===== src/rtl/rv_stage_fifo_pkg.sv =====
// Shared types for the elastic stage buffer: the stage latch payload
// layout, its width, the buffered-entry record and the hazard match rule.
package rv_stage_fifo_pkg;

    localparam int unsigned REG_IDX_W = 5;

    typedef struct packed {
        logic [31:0]          pc;
        logic [31:0]          instr;
        logic [31:0]          rs1_val;
        logic [31:0]          rs2_val;
        logic [31:0]          imm;
        logic [REG_IDX_W-1:0] rd;
        logic                 load_regfile;
    } stage_regs;

    localparam int unsigned STAGE_REGS_W = $bits(stage_regs);

    // Width is tied to the default payload; parametrised buffers keep
    // their fields in separate arrays instead.
    typedef struct packed {
        logic                    valid;
        logic                    ld_reg;
        logic [REG_IDX_W-1:0]    rd;
        logic [STAGE_REGS_W-1:0] data;
    } stage_fifo_entry_t;

    // x0 is hard-wired to zero, so it never creates a RAW dependency.
    function automatic logic rd_matches(input logic [REG_IDX_W-1:0] rd,
                                        input logic [REG_IDX_W-1:0] rs);
        return (rd == rs) && (rs != '0);
    endfunction

endpackage


===== src/rtl/rv_stage_fifo_hazard_cam.sv =====
// RAW-hazard lookup: flags any valid, register-writing entry whose
// destination matches one of the two queried source registers.
module rv_stage_fifo_hazard_cam
    import rv_stage_fifo_pkg::*;
#(
    parameter int unsigned DEPTH = 2
) (
    input  logic [DEPTH-1:0]           v,
    input  logic [DEPTH-1:0]           ld_reg,
    input  logic [REG_IDX_W*DEPTH-1:0] rd,
    input  logic [REG_IDX_W-1:0]       q_rs1,
    input  logic [REG_IDX_W-1:0]       q_rs2,
    output logic                       q_hit1,
    output logic                       q_hit2
);

    // OR-reduce the per-entry match for each query port.
    always_comb begin
        q_hit1 = 1'b0;
        q_hit2 = 1'b0;
        for (int unsigned i = 0; i < DEPTH; i++) begin
            if (v[i] && ld_reg[i]) begin
                if (rd_matches(rd[i*REG_IDX_W +: REG_IDX_W], q_rs1)) q_hit1 = 1'b1;
                if (rd_matches(rd[i*REG_IDX_W +: REG_IDX_W], q_rs2)) q_hit2 = 1'b1;
            end
        end
    end

endmodule


===== src/rtl/rv_stage_fifo.sv =====
// Elastic buffer between two pipeline stages: DEPTH-entry circular FIFO
// with valid/ready handshake, synchronous flush and a RAW-hazard query
// over buffered register writers.
module rv_stage_fifo
    import rv_stage_fifo_pkg::*;
#(
    parameter int unsigned WIDTH = STAGE_REGS_W,
    parameter int unsigned DEPTH = 2,
    parameter int unsigned CNT_W = $clog2(DEPTH + 1)
) (
    input  logic                 clk,
    input  logic                 rst_n,
    input  logic                 flush,
    input  logic                 in_valid,
    output logic                 in_ready,
    input  logic [WIDTH-1:0]     in_data,
    input  logic [REG_IDX_W-1:0] in_rd,
    input  logic                 in_ld_reg,
    output logic                 out_valid,
    input  logic                 out_ready,
    output logic [WIDTH-1:0]     out_data,
    output logic [CNT_W-1:0]     count,
    input  logic [REG_IDX_W-1:0] q_rs1,
    input  logic [REG_IDX_W-1:0] q_rs2,
    output logic                 q_hit1,
    output logic                 q_hit2
);

    localparam int unsigned      PTR_W    = (DEPTH > 1) ? $clog2(DEPTH) : 1;
    localparam logic [PTR_W-1:0] LAST_IDX = PTR_W'(DEPTH - 1);
    localparam logic [CNT_W-1:0] FULL_CNT = CNT_W'(DEPTH);

    logic [WIDTH-1:0]           data_q [DEPTH];
    logic [REG_IDX_W-1:0]       rd_q   [DEPTH];
    logic [DEPTH-1:0]           ld_q;
    logic [DEPTH-1:0]           v_q;
    logic [PTR_W-1:0]           head_ptr;
    logic [PTR_W-1:0]           tail_ptr;
    logic [CNT_W-1:0]           count_q;
    logic                       push;
    logic                       pop;
    logic [REG_IDX_W*DEPTH-1:0] rd_flat;

    // Explicit wrap so non-power-of-two depths index correctly.
    function automatic logic [PTR_W-1:0] ptr_inc(input logic [PTR_W-1:0] p);
        return (p == LAST_IDX) ? '0 : p + PTR_W'(1);
    endfunction

    // in_ready depends only on occupancy: a full buffer refuses a push
    // even when the head is leaving in the same cycle.
    assign in_ready  = (count_q != FULL_CNT);
    assign out_valid = (count_q != '0);
    assign push      = in_valid & in_ready & ~flush;
    assign pop       = out_valid & out_ready & ~flush;
    assign out_data  = data_q[head_ptr];
    assign count     = count_q;

    // Storage, pointers and occupancy; reset clears everything, flush
    // only empties the buffer and leaves stale payloads behind.
    always_ff @(posedge clk) begin
        if (!rst_n) begin
            head_ptr <= '0;
            tail_ptr <= '0;
            count_q  <= '0;
            v_q      <= '0;
            ld_q     <= '0;
            for (int unsigned i = 0; i < DEPTH; i++) begin
                data_q[i] <= '0;
                rd_q[i]   <= '0;
            end
        end else if (flush) begin
            head_ptr <= '0;
            tail_ptr <= '0;
            count_q  <= '0;
            v_q      <= '0;
        end else begin
            if (push) begin
                data_q[tail_ptr] <= in_data;
                rd_q[tail_ptr]   <= in_rd;
                ld_q[tail_ptr]   <= in_ld_reg;
                v_q[tail_ptr]    <= 1'b1;
                tail_ptr         <= ptr_inc(tail_ptr);
            end
            if (pop) begin
                v_q[head_ptr] <= 1'b0;
                head_ptr      <= ptr_inc(head_ptr);
            end
            if (push && !pop) begin
                count_q <= count_q + CNT_W'(1);
            end else if (pop && !push) begin
                count_q <= count_q - CNT_W'(1);
            end
        end
    end

    // Flatten per-entry destinations for the hazard lookup.
    always_comb begin
        rd_flat = '0;
        for (int unsigned i = 0; i < DEPTH; i++) begin
            rd_flat[i*REG_IDX_W +: REG_IDX_W] = rd_q[i];
        end
    end

    rv_stage_fifo_hazard_cam #(
        .DEPTH (DEPTH)
    ) u_hazard_cam (
        .v      (v_q),
        .ld_reg (ld_q),
        .rd     (rd_flat),
        .q_rs1  (q_rs1),
        .q_rs2  (q_rs2),
        .q_hit1 (q_hit1),
        .q_hit2 (q_hit2)
    );

    a_no_x_payload : assert property (@(posedge clk) disable iff (!rst_n)
        in_valid |-> !$isunknown(in_data));

    a_count_bound : assert property (@(posedge clk) disable iff (!rst_n)
        count_q <= FULL_CNT);

endmodule


===== config.mk =====
export PLATFORM = asap7
export DESIGN_NAME = rv_stage_fifo
export DESIGN_NICKNAME = d
export VERILOG_FILES = /design/src/rtl/rv_stage_fifo_pkg.sv /design/src/rtl/rv_stage_fifo_hazard_cam.sv /design/src/rtl/rv_stage_fifo.sv
export SDC_FILE = /design/constraint.sdc
export NUM_CORES = 1
export LEC_CHECK = 0
export BUFFER_PORTS_ARGS = -buffer_cell BUFx2_ASAP7_75t_R
export CORE_AREA = 1 1 21.1 21.3
export CORNER = BC
export CTS_CLUSTER_SIZE = 8
export DETAILED_ROUTE_END_ITERATION = 12
export DIE_AREA = 0 0 22.1 22.3
export PLACE_DENSITY = 0.95
export SLEW_MARGIN = 20
export SYNTH_ARGS = -nofsm -noshare
export SYNTH_HDL_FRONTEND = slang
export SYNTH_SLANG_ARGS = --single-unit

===== constraint.sdc =====
# times in ps, capacitances in fF
create_clock -name clk -period 280 [get_ports clk]
set_input_delay 0 -clock clk [delete_from_list [all_inputs] [get_ports clk]]
set_output_delay 0 -clock clk [all_outputs]
set_load 1 [all_outputs]

* Word-level counts from Yosys, hierarchy flattened *
Memories as Yosys holds them, arrays and structs flattened. A register that Yosys moved wholly into a read port is not among the register bits.
Index checks and enable logic that the tools add are counted.

storage, ports and cells
  memories kept = 2
  RAM bits = 342
  output and inout port bits = 172
  register bits after elaboration = 8
  logic and storage cells = 83
  bits of input ports = 187

operators by class
  $lt $le $gt $ge = 4
  add/subtract/negate cells = 4
  equality and inequality tests = 5
  bitwise logic cells = 9
  reduce and logical (&&, ||, !) cells = 20
  multiplexer cells = 34

memories
  name    words  width  rd ports  clocked after memory_dff  write ports  RTL line             source
  data_q  2      166    1         1                         2            rv_stage_fifo.sv:33  logic [WIDTH-1:0] data_q [DEPTH];
  rd_q    2      5      2         0                         2            rv_stage_fifo.sv:34  logic [REG_IDX_W-1:0] rd_q [DEPTH];

operators by type and width
  operator                                                    number
  two-way mux 166 bit                                         1
  OR reduction 166 bit                                        1
  two-way mux 1 bit                                           23
  equality test 5 bit                                         4
  two-way mux 2 bit                                           6
  logical AND 1 bit                                           10
  nonzero test 5 bit                                          2
  two-way mux 5 bit                                           1
  OR reduction 5 bit                                          1
  bitwise AND 1 bit                                           4
  less-than comparator 1 x 2 -> 1 bit, second input constant  2
  nonzero test 2 bit                                          2
  adder 1 bit, second input constant                          2
  adder 2 x 1 -> 2 bit, second input constant                 1
  bitwise AND 2 bit                                           1
  bitwise mux 2 bit                                           1
  demux 1 bit (select 1 bit)                                  2
  >= comparator 1 bit, second input constant                  2
  logical NOT 1 bit                                           2
  != test 2 bit, second input constant                        1
  NOT 1 bit                                                   2
  NOT 2 bit                                                   1
  bitwise OR 2 bit                                            1
  AND reduction 2 bit                                         1
  other kinds (2)                                             2

* Logic depth before layout (Yosys ltp) *
Gate-level depths: netlist of run 1.

  depth in word-level cells = 10
  depth in mapped cells = 8

* Modules after synthesis *
Synthesis of run 1 repeated with hierarchy kept, for this count alone.

second synthesis, totals
  cell total of the unflattened synthesis = 1598
  area, all modules = 215.755 um^2

modules (own cells, without submodules)
  module                    instances  area each (um^2)  cells an instance
  rv_stage_fifo             1          210.827           1558
  rv_stage_fifo_hazard_cam  1          4.928             40

* Least setup slack after synthesis of run 1 *
No wires, ideal clock.

  kind = reg-to-reg
  from = reg count_q[1], in the netlist count[1]
  to = mem data_q[1][156] (netlist name)
  setup time = 10.1 ps
  stages on the path, launching flop included = 7
  required time = 269.9 ps
  arrival time = 171.0 ps
  buffers on the path = 2
  period minus slack after synthesis = 181.1 ps
  slack = 98.9 ps
  cell sequence = DFFHQNx1 -> INVx2 -> AO21x1 -> OR3x1 -> BUFx2 -> BUFx2 -> OA211x2

RTL lines
  element                   RTL line             source
  start: declaration        rv_stage_fifo.sv:39  logic [CNT_W-1:0] count_q;
  start signal: assignment  rv_stage_fifo.sv:89  count_q <= count_q + CNT_W'(1);
  start signal: assignment  rv_stage_fifo.sv:91  count_q <= count_q - CNT_W'(1);
  end: declaration          rv_stage_fifo.sv:33

==> run summary, run 1 <==
Status: finished with violations
Failing checks: hold timing
Clock Latency Late Sink: 77 ps
CTS tree: built
Required time worst endpoint: 280 ps
Share of layout cells above drive strength 1: 0.627
CP Max Fanout: 25
DIE AREA: 493 µm²
Worst vdd ir: 5.28 mV
Startpoint types: flop
Synthesized area: 243 µm²
CTS sink count: 351
Placement Rows: 74
Fillers: 914
Worst-Margin Slew: 249 ps
Port Buffer Count: 358
CP Cell Sequence: BUFx3 > NAND2x1 > OA21x2 > BUFx2
Initial core utilization: 0.606
Final WS setup: 12.8 ps
Grt total ovfl: 0
Via count: 27.8k
Final setup vio count: 0
Iter 0 DRT Violations: 846
Worst path max stage delay: 79 ps
Power Dens Cells: 13600 nW/µm²
Final WL: 10200 µm
Layout area overhead: 43.7%
Sequential element share of the synthesized area: 0.422
Post-synth top area share: 0.422
First-pass GRT wire length: 10900 µm
Leak Pwr: 230 nW
Via-to-Cell Ratio: 8.08
Fmax: 3740 MHz
Resize count post-CTS: 0
Crit path capture type: primary output
Setup TNS: 0 ps
Residual DRC count: 0
Final antenna-violating net count: 0
Slew Limit Headroom: 0.221
Core area: 400 µm²
Dpl ws: 46.1 ps
Total CTS buffers: 49
Fin. Hold Viols: 16
Yosys top cell by area: DFFHQNx1
Reg2reg setup slack: 15 ps
Period utilisation layout: 0.954
Avg WL per Cell: 2.96 µm
Root Driver: BUFx4
Top FF cell, synth: DFFHQNx1
RSZ-0062 raised after global routing: no
Worst Path Arrival: 267 ps
Ports: 359
Worst Skew: 6.25 ps
Top-count cell post-synth: DFFHQNx1
Hold crit path type: input port to flop
Vias in the first global route: 20.9k
Clock transition at the registers of the reported paths: 11 ps
Avg Cell Area, Syn: 0.123 µm²
Placer congestion estimate: 0.567
Post-Syn Instances: 1971
Maxcap violations: 0
Slowest CP cell: DFFHQNx3
Yosys cell types: 26
Height of the chip: 22.3 µm
CP delay by family, top: flip-flops
Post-DP HPWL: 3650 µm
H-tree depth: 2
Fin Hold WS: -29.6 ps
Crit path buf inv count: 2
FFs w/ async S/R, synth: 0
Diodes inserted: 0
Dominant cells by area after synthesis: DFFHQNx1, OA211x2, AO21x1
Slew Viols, Final: 0
All-Layer GR Usage: 0.170
Final Critical Period: 267 ps
Die width: 22.1 µm
Synth cell count leaders: DFFHQNx1, INVx1, AO21x1, OA211x2, OA21x2
Max clock buf depth: 3
Syn_nets: 2158
Synth Register Bits: 351
Kind of critical path: flop to primary output
Final nets: 3484
Largest net degree at the start of global routing: 107
Ys Warns: 1
1st-pass router iterations: 4
==> kinds of logic after synthesis <==
group           share of synthesized area
buf+inv                             0.129
simple gates                       0.0689
flops                               0.422
xor+xnor                           0.0126
compound gates                      0.368
==> tightest hold or removal path, delay by kind of cell <==
family                 cells  cell delay, ps
AOI/OAI and AO/OA          1              22
buffers and inverters      3              36
==> final timing paths <==
check,to,startpoint,depth (start not counted)
max reg2reg,data_q[1][158],count[0],6
min,data_q[0][31],in_data[31],4
max,out_data[156],flop,4
min reg2reg,v_q[0],head_ptr,1
==> metrics by stage <==
stage | power, mW | utilization | std cells | instance area (µm²) | hold slack (ps)
finish | 4.75 | 0.871 | 3447 | 349 | -29.6
global route | 4.78 | 0.871 | 3447 | 349 | -33.6
CTS | 4.40 | 0.765 | 2869 | 306 | -57.7
detailed placement | 2.87 | 0.656 | 2336 | 263 | 23.4
global placement | 2.86 | 0.656 | 2336 | 263 | 23.3
floorplan | 2.69 | - | 1971 | 243 | 9.35
==> registers in the layout, summed over array words and instances (netlist names), named ones only <==
name      flops
count         2
data_q      332
head_ptr      1
ld_q          2
rd_q         10
tail_ptr      1
v_q           2
==> per-layer routing <==
metal	GRT usage	routed length, µm	part of all wire
M2	0.339	2420	0.24
M3	0.369	5210	0.51
M4	0.0675	1730	0.17
M5	0.0497	810	0.079
M6	0	3	0.00029
M7	0.000791	19	0.0019
==> cell usage in the layout, fill, tap and decap left out, types with 3 or more instances in the layout <==
cell      count
OA21x2      171
DFFHQNx1    349
NAND2x1     169
BUFx6f       18
BUFx2      1414
AND4x1        4
INVx1       348
BUFx8        46
AND2x2        6
INVx3         3
OA211x2     347
XOR2x2       17
BUFx3        32
AO21x1      348
BUFx4         6
==> cell type report <==
class | count | area [µm²] | area share
clock buffers | 52 | 8.63 | 0.0248
clock inverters | 1 | 0.0729 | 0.000209
inverters | 351 | 15.4 | 0.0442
multi-input cells | 1079 | 109 | 0.313
flip-flops and latches | 351 | 102 | 0.294
well taps | 148 | 4.32 | 0.0124
repair buffers | 1465 | 109 | 0.312
==> timing repair <==
item | CTS | global route
endpoints found under the setup margin | 0 | 3
setup buffers | 0 | 1
hold buffers | 480 | 576
endpoints found under the hold margin | 351 | 225
==> power by group <==
| part | total [mW] | internal, mW | switching, mW |
|---|---|---|---|
| sequential | 2.09 | 2.02 | 0.0736 |
| clock | 1.50 | 0.792 | 0.711 |
| combinational | 1.15 | 0.665 | 0.484 |
| total | 4.75 | 3.48 | 1.27 |
(Power assumes the default switching activity.)
==> run 2, diff against run 1 <==
--- a/config.mk
+++ b/config.mk
@@ -6,13 +6,15 @@
 export NUM_CORES = 1
 export LEC_CHECK = 0
 export BUFFER_PORTS_ARGS = -buffer_cell BUFx2_ASAP7_75t_R
-export CORE_AREA = 1 1 21.1 21.3
+export CORE_AREA = 1 1 20.1 20.3
 export CORNER = BC
 export CTS_CLUSTER_SIZE = 8
 export DETAILED_ROUTE_END_ITERATION = 12
-export DIE_AREA = 0 0 22.1 22.3
+export DIE_AREA = 0 0 21.1 21.3
 export PLACE_DENSITY = 0.95
 export SLEW_MARGIN = 20
 export SYNTH_ARGS = -nofsm -noshare
 export SYNTH_HDL_FRONTEND = slang
+export SYNTH_HIERARCHICAL = 1
+export SYNTH_MINIMUM_KEEP_SIZE = 0
 export SYNTH_SLANG_ARGS = --single-unit
==> run summary, run 2 <==
Final antenna-violating net count: 0 (unchanged)
Post-DP HPWL: 3090 µm (-15%)
Final Total Pwr: 4.36 mW (-8.2%)
Crit path capture type: primary output
Root Driver: BUFx4
Slew Limit Headroom: 0.277 (+0.0560)
H-tree depth: 2 (unchanged)
Fmax: 3530 MHz (-5.7%)
Final WL: 8520 µm (-16%)
Syn_nets: 1785 (-17%)
Fin. Hold Viols: 168 (+152)
All-Layer GR Usage: 0.174 (+0.00392)
Failing checks: hold timing, setup timing
Kind of critical path: flop to primary output
Iter 0 DRT Violations: 876 (+3.5%)
Synth Register Bits: 351 (unchanged)
Worst path max stage delay: 56 ps (-23 ps)
Final Critical Period: 283 ps (+16.1 ps)
Largest reg by FF count: data_q
Core area: 365 µm² (-8.7%)
Required time worst endpoint: 280 ps (about the same)
CP Max Fanout: 72 (+190%)
Placed Area: 233 µm² (-11%)
Status: finished with violations
Slowest CP cell: DFFHQNx3
Grt total ovfl: 0 (unchanged)
Post-synth top area share: 0.474 (+0.0525)
Share of layout cells above drive strength 1: 0.614 (-0.0132)
Dominant cells by area after synthesis: DFFHQNx1, AO32x1, AO32x2
Yosys top cell by area: DFFHQNx1
Final nets: 2973 (-15%)
Synth cell count leaders: INVx1, DFFHQNx1, AO32x1, NAND2x1, OA21x2
Via-to-Cell Ratio: 7.89 (-2.3%)
Design Area, Final: 310 µm² (-11%)
Vias in the first global route: 18.3k (-12%)
Clock transition at the registers of the reported paths: 11 ps (about the same)
Final setup vio count: 2 (+2)
FFs w/ async S/R, synth: 0 (unchanged)
Period utilisation layout: 1.01 (+0.0574)
Clock Latency Late Sink: 84 ps (+7 ps)
Worst-Margin Slew: 231 ps (-17.9 ps)
Die width: 21.1 µm (-4.5%)
CP Cell Sequence: BUFx10 > NAND2x1 > OA21x2 > BUFx2
Slew Viols, Final: 0 (unchanged)
CTS sink count: 351 (unchanged)
Hold crit path type: input port to flop
Power Dens Cells: 14100 nW/µm² (+3.4%)
Final Non-Filler Cells: 2942 (-15%)
Fin Hold WS: -61.6 ps (-32.0 ps)
Diodes inserted: 0 (unchanged)
DIE AREA: 449 µm² (-8.8%)
Residual DRC count: 0 (unchanged)
Commonest non-fill, non-tap cells in the layout: BUFx2, INVx1, DFFHQNx1, AO32x1
Via count: 23.2k (-17%)
Worst Skew: 11.4 ps (+5.14 ps)
Largest net degree at the start of global routing: 170 (+59%)
Height of the chip: 21.3 µm (-4.5%)
Maxcap violations: 0 (unchanged)
Max layer used: M7
Layout area overhead: 43.5%
Final Core Density: 0.847 (-0.0238)
Avg WL per Cell: 2.90 µm (-2.1%)
Initial core utilization: 0.590 (-0.0157)
Leak Pwr: 201 nW (-13%)
Avg Cell Area, Syn: 0.135 µm² (+9.7%)
Top Registers: data_q (332), rd_q (10)
First-pass GRT wire length: 9880 µm (-9.4%)
Placement Rows: 71 (-4.1%)
Setup TNS: -6.21 ps (-6.21 ps)
M4 WL: 1310 µm (-24%)
M3 WL post-DR: 4330 µm (-17%)
Yosys cell types: 32 (+23%)
Dpl cells: 1969 (-16%)
Worst Path Arrival: 283 ps (+16 ps)
1st-pass router iterations: 5 (+1)
Sequential element share of the synthesized area: 0.474 (+0.0525)
Placer congestion estimate: 0.563 (-0.76%)
Port Buffer Count: 358 (unchanged)
Post-Syn Instances: 1598 (-19%)
Synthesized area: 216 µm² (-11%)
Top-count cell post-synth: INVx1
Final WS setup: -3.28 ps (-16.1 ps)
Total CTS buffers: 49 (unchanged)
Worst vdd ir: 5.62 mV (+6.5%)
Ports: 359 (unchanged)
CTS tree: built
WL M2: 1950 µm (-19%)
Max clock buf depth: 3 (unchanged)
Commonest non-fill, non-tap cell in the layout: BUFx2
Startpoint types: flop
Ys Warns: 33 (+32)
Max reg flops: 332 (unchanged)
Top FF cell, synth: DFFHQNx1
RSZ-0062 raised after global routing: no
## run 2: cell count changes after synthesis, sizes merged, moves of 3 or more
| cell | change |
|---|---|
| AND4 | +3 |
| AO21 | -344 |
| AO32 | +344 |
| BUF | -38 |
| INV | +8 |
| OA211 | -344 |
| XNOR2 | +13 |
| XOR2 | -17 |
## run 2: critical path: cells and delay by family (launching register included)
kind | cells | cell delay (ps)
AOI/OAI and AO/OA | 1 | 22
buffers and inverters | 2 | 44
DFF | 1 | 56
and+or+nand+nor | 1 | 33
## run 2: cell type report
class	count	area, µm²
clock inverter	2	0.467
inverter	359	15.8
sequential	351	102
multi-input combinational	736	81.5
timing repair buffer	1289	95.8
fill	993	55.8
clock buffer	63	9.59
tap	142	4.14
## run 2: power breakdown
part	internal (mW)	total [mW]	leakage (nW)	switching [mW]
clock network	0.869	1.61	8.31	0.738
registers	1.98	2.02	57.7	0.0455
logic	0.425	0.728	135	0.302
## run 2: repair_timing
action                                  in CTS  in global routing
setup buffers                                0                  7
hold endpoints to repair                   351                282
endpoints found under the setup margin       0                 68
hold buffers                               408                492
resized for setup                            0                  2
## run 2: path summary, 6_finish.rpt
path	startpoint	cells after the start	slack, ps	to
setup / recovery	flop	4	-3	out_data[22]
hold / removal	in_data[95]	2	-62	data_q[1][95]
setup reg to reg	count[1]	6	13	data_q[1][79]
hold reg to reg	head_ptr	1	46	v_q[0]
## run 2: cell families after synthesis
logic type      count (synthesis)  synth area share
xor+xnor                       15            0.0112
compound gates                527             0.285
buf+inv                       511             0.148
simple gates                  194            0.0813
flops                         351             0.474
## run 2: through the flow
stage / setup WS [ps] / hold slack [ps]
detailed placement: 59.1 / 15.4
floorplan: 100 / 2.63
finish: -3.28 / -61.6
global placement: 64.0 / 15.2
global route: 9.94 / -67.0
CTS: 1.79 / -67.7
## run 2: routing by layer
metal  global-route usage  vias up
M1                      -     7929
M2                  0.311    11268
M3                  0.367     3200
M4                 0.0638      803
M5                  0.111       17
M6                0.00124        2
M7                0.00238        -
==> run 3, diff against run 2 <==
==> constraint.sdc (replaced) <==
# times in ps, capacitances in fF
create_clock -name clk -period 280 [get_ports clk]
set_input_delay 56 -clock clk [delete_from_list [all_inputs] [get_ports clk]]
set_output_delay 56 -clock clk [all_outputs]
set_load 1 [all_outputs]
==> run summary, run 3 (synthesis results as in run 2) <==
Dpl ws: 38.9 ps (-20.2 ps)
Leak Pwr: 177 nW (-12%)
Fmax: 3440 MHz (-2.6%)
Setup TNS: -443 ps (-437 ps)
Worst vdd ir: 5.54 mV (-1.4%)
Worst-Margin Slew: 208 ps (-23.2 ps)
CP delay by family, top: buffers and inverters
Hold path start: in_data[40]
Worst Path Arrival: 235 ps (-48 ps)
Hold crit path type: input port to flop
Final Critical Period: 291 ps (+7.53 ps)
Slowest CP cell: DFFHQNx3
Worst path max stage delay: 51 ps (-5 ps)
Core area: 365 µm² (unchanged)
Placement Rows: 71 (unchanged)
Slew Limit Headroom: 0.350 (+0.0725)
Power Dens Cells: 15500 nW/µm² (+11%)
H-tree depth: 2 (unchanged)
R2r startpoint: count[0]
Post-DP HPWL: 3140 µm (+1.6%)
DIE AREA: 449 µm² (unchanged)
R2R cell count: 4 (-2)
Placed Area: 234 µm² (+0.28%)
Max clock buf depth: 3 (unchanged)
Multi-input gate area: 83.5 µm² (+2.4%)
Clock Latency Late Sink: 76 ps (-8 ps)
Fin Hold WS: 3.90 ps (+65.5 ps)
1st-pass router iterations: 4 (-1)
Placer congestion estimate: 0.569 (+1.0%)
Dpl cells: 1975 (+0.30%)
Final WL: 5720 µm (-33%)
Top Registers: data_q (332), rd_q (10)
Final WS setup: -10.8 ps (-7.53 ps)
Avg WL per Cell: 2.56 µm (-12%)
Root Driver: BUFx4
Period utilisation layout: 1.04 (+0.0269)
Diodes inserted: 0 (unchanged)
Maxcap violations: 0 (unchanged)
Startpoint types: flop
Required time worst endpoint: 224 ps (-56 ps)
Largest net degree at the start of global routing: 110 (-35%)
Crit path capture type: primary output
Reg-to-reg endpoint: data_q[1][132]
Fillers: 1280 (+29%)
Final nets: 2266 (-24%)
Total CTS buffers: 49 (unchanged)
Final Core Density: 0.720 (-0.128)
Layout area overhead: 21.9%
Die width: 21.1 µm (unchanged)
Grt total ovfl: 0 (unchanged)
Iter 0 DRT Violations: 604 (-31%)
Crit path buf inv count: 3 (+1)
Vias in the first global route: 16.5k (-10%)
All-Layer GR Usage: 0.139 (-0.0349)
Max reg flops: 332 (unchanged)
Kind of critical path: flop to primary output
RSZ-0062 raised after global routing: yes
Via-to-Cell Ratio: 7.97 (+1.0%)
Slew Viols, Final: 0 (unchanged)
Port Buffer Count: 358 (unchanged)
Register area: 102 µm² (unchanged)
Worst Skew: 6.68 ps (-4.71 ps)
Ports: 359 (unchanged)
CP Cell Sequence: BUFx6f > BUFx16f > NAND2x1 > OA21x2 > BUFx2
Failing checks: setup timing
Final antenna-violating net count: 0 (unchanged)
Final setup vio count: 122 (+120)
Via count: 17.8k (-23%)
Initial core utilization: 0.590 (unchanged)
CTS sink count: 351 (unchanged)
Design Area, Final: 263 µm² (-15%)
Status: finished with violations
Final Total Pwr: 4.09 mW (-6.1%)
Final Non-Filler Cells: 2235 (-24%)
Hold Path End: data_q[1][40]
First-pass GRT wire length: 8300 µm (-16%)
Largest reg by FF count: data_q
Clock transition at the registers of the reported paths: 12 ps (about the same)
CTS tree: built
Share of layout cells above drive strength 1: 0.503 (-0.111)
Fin. Hold Viols: 0 (-100%)
Height of the chip: 21.3 µm (unchanged)
Residual DRC count: 0 (unchanged)
Commonest non-fill, non-tap cell in the layout: BUFx2
Worst Hold Path Cells: 3 (+1)
Commonest non-fill, non-tap cells in the layout: BUFx2, INVx1, DFFHQNx1, AO32x1, OA21x2
CP Max Fanout: 25 (-65%)
Reg2reg setup slack: 40 ps (+27 ps)
[run 3: cell types whose count changed in the layout (fill, tap and decap cells not counted), sizes merged]
| cell | previous run | this run |
|---|---|---|
| BUF | 1352 | 646 |
| CKINVDC | 1 | 0 |
[run 3: final cells by class]
cell class / instances / area share
Tap cell: 142 / 0.0157
Inverter: 359 / 0.0602
Sequential cell: 351 / 0.389
Clock buffer: 64 / 0.0371
Multi-Input combinational cell: 736 / 0.317
Clock inverter: 1 / 0.000443
Timing Repair Buffer: 582 / 0.180
[run 3: layer usage]
metal  vias up  global-route usage  wire (µm)
M1        6515                   -          -
M2        9024               0.289       1630
M3        1956               0.289       2840
M4         323              0.0595        968
M5           4              0.0414        282
M6           0                   0          1
M7           -                   0          0
[run 3: worst max path at each step]
stage	to	cells after the start
floorplan	data_q[0][100]	7
global placement	data_q[0][69]	6
detailed placement	data_q[0][69]	6
CTS	out_data[62]	5
global route	out_data[17]	5
finish	out_data[117]	5
[run 3: worst min-delay path, stage by stage]
cell,delay (ps)
BUFx2,10
BUFx2,12
AO32x1,13
[run 3: what timing repair did]
action                                  in CTS  in global routing
endpoints found under the setup margin     166                166
resized for setup                           44                 74
pin swaps                                    4                  5
endpoints found under the hold margin      345                  9
hold buffers                               173                  6
gates cloned                                 3                  7
setup buffers                                3                  4
[run 3: power breakdown]
| part | total, mW | switching (mW) | leakage, nW | internal (mW) |
|---|---|---|---|---|
| Clock | 1.56 | 0.677 | 8.35 | 0.879 |
| Sequential | 2.02 | 0.0429 | 57.7 | 1.98 |
| Combinational | 0.513 | 0.223 | 111 | 0.289 |
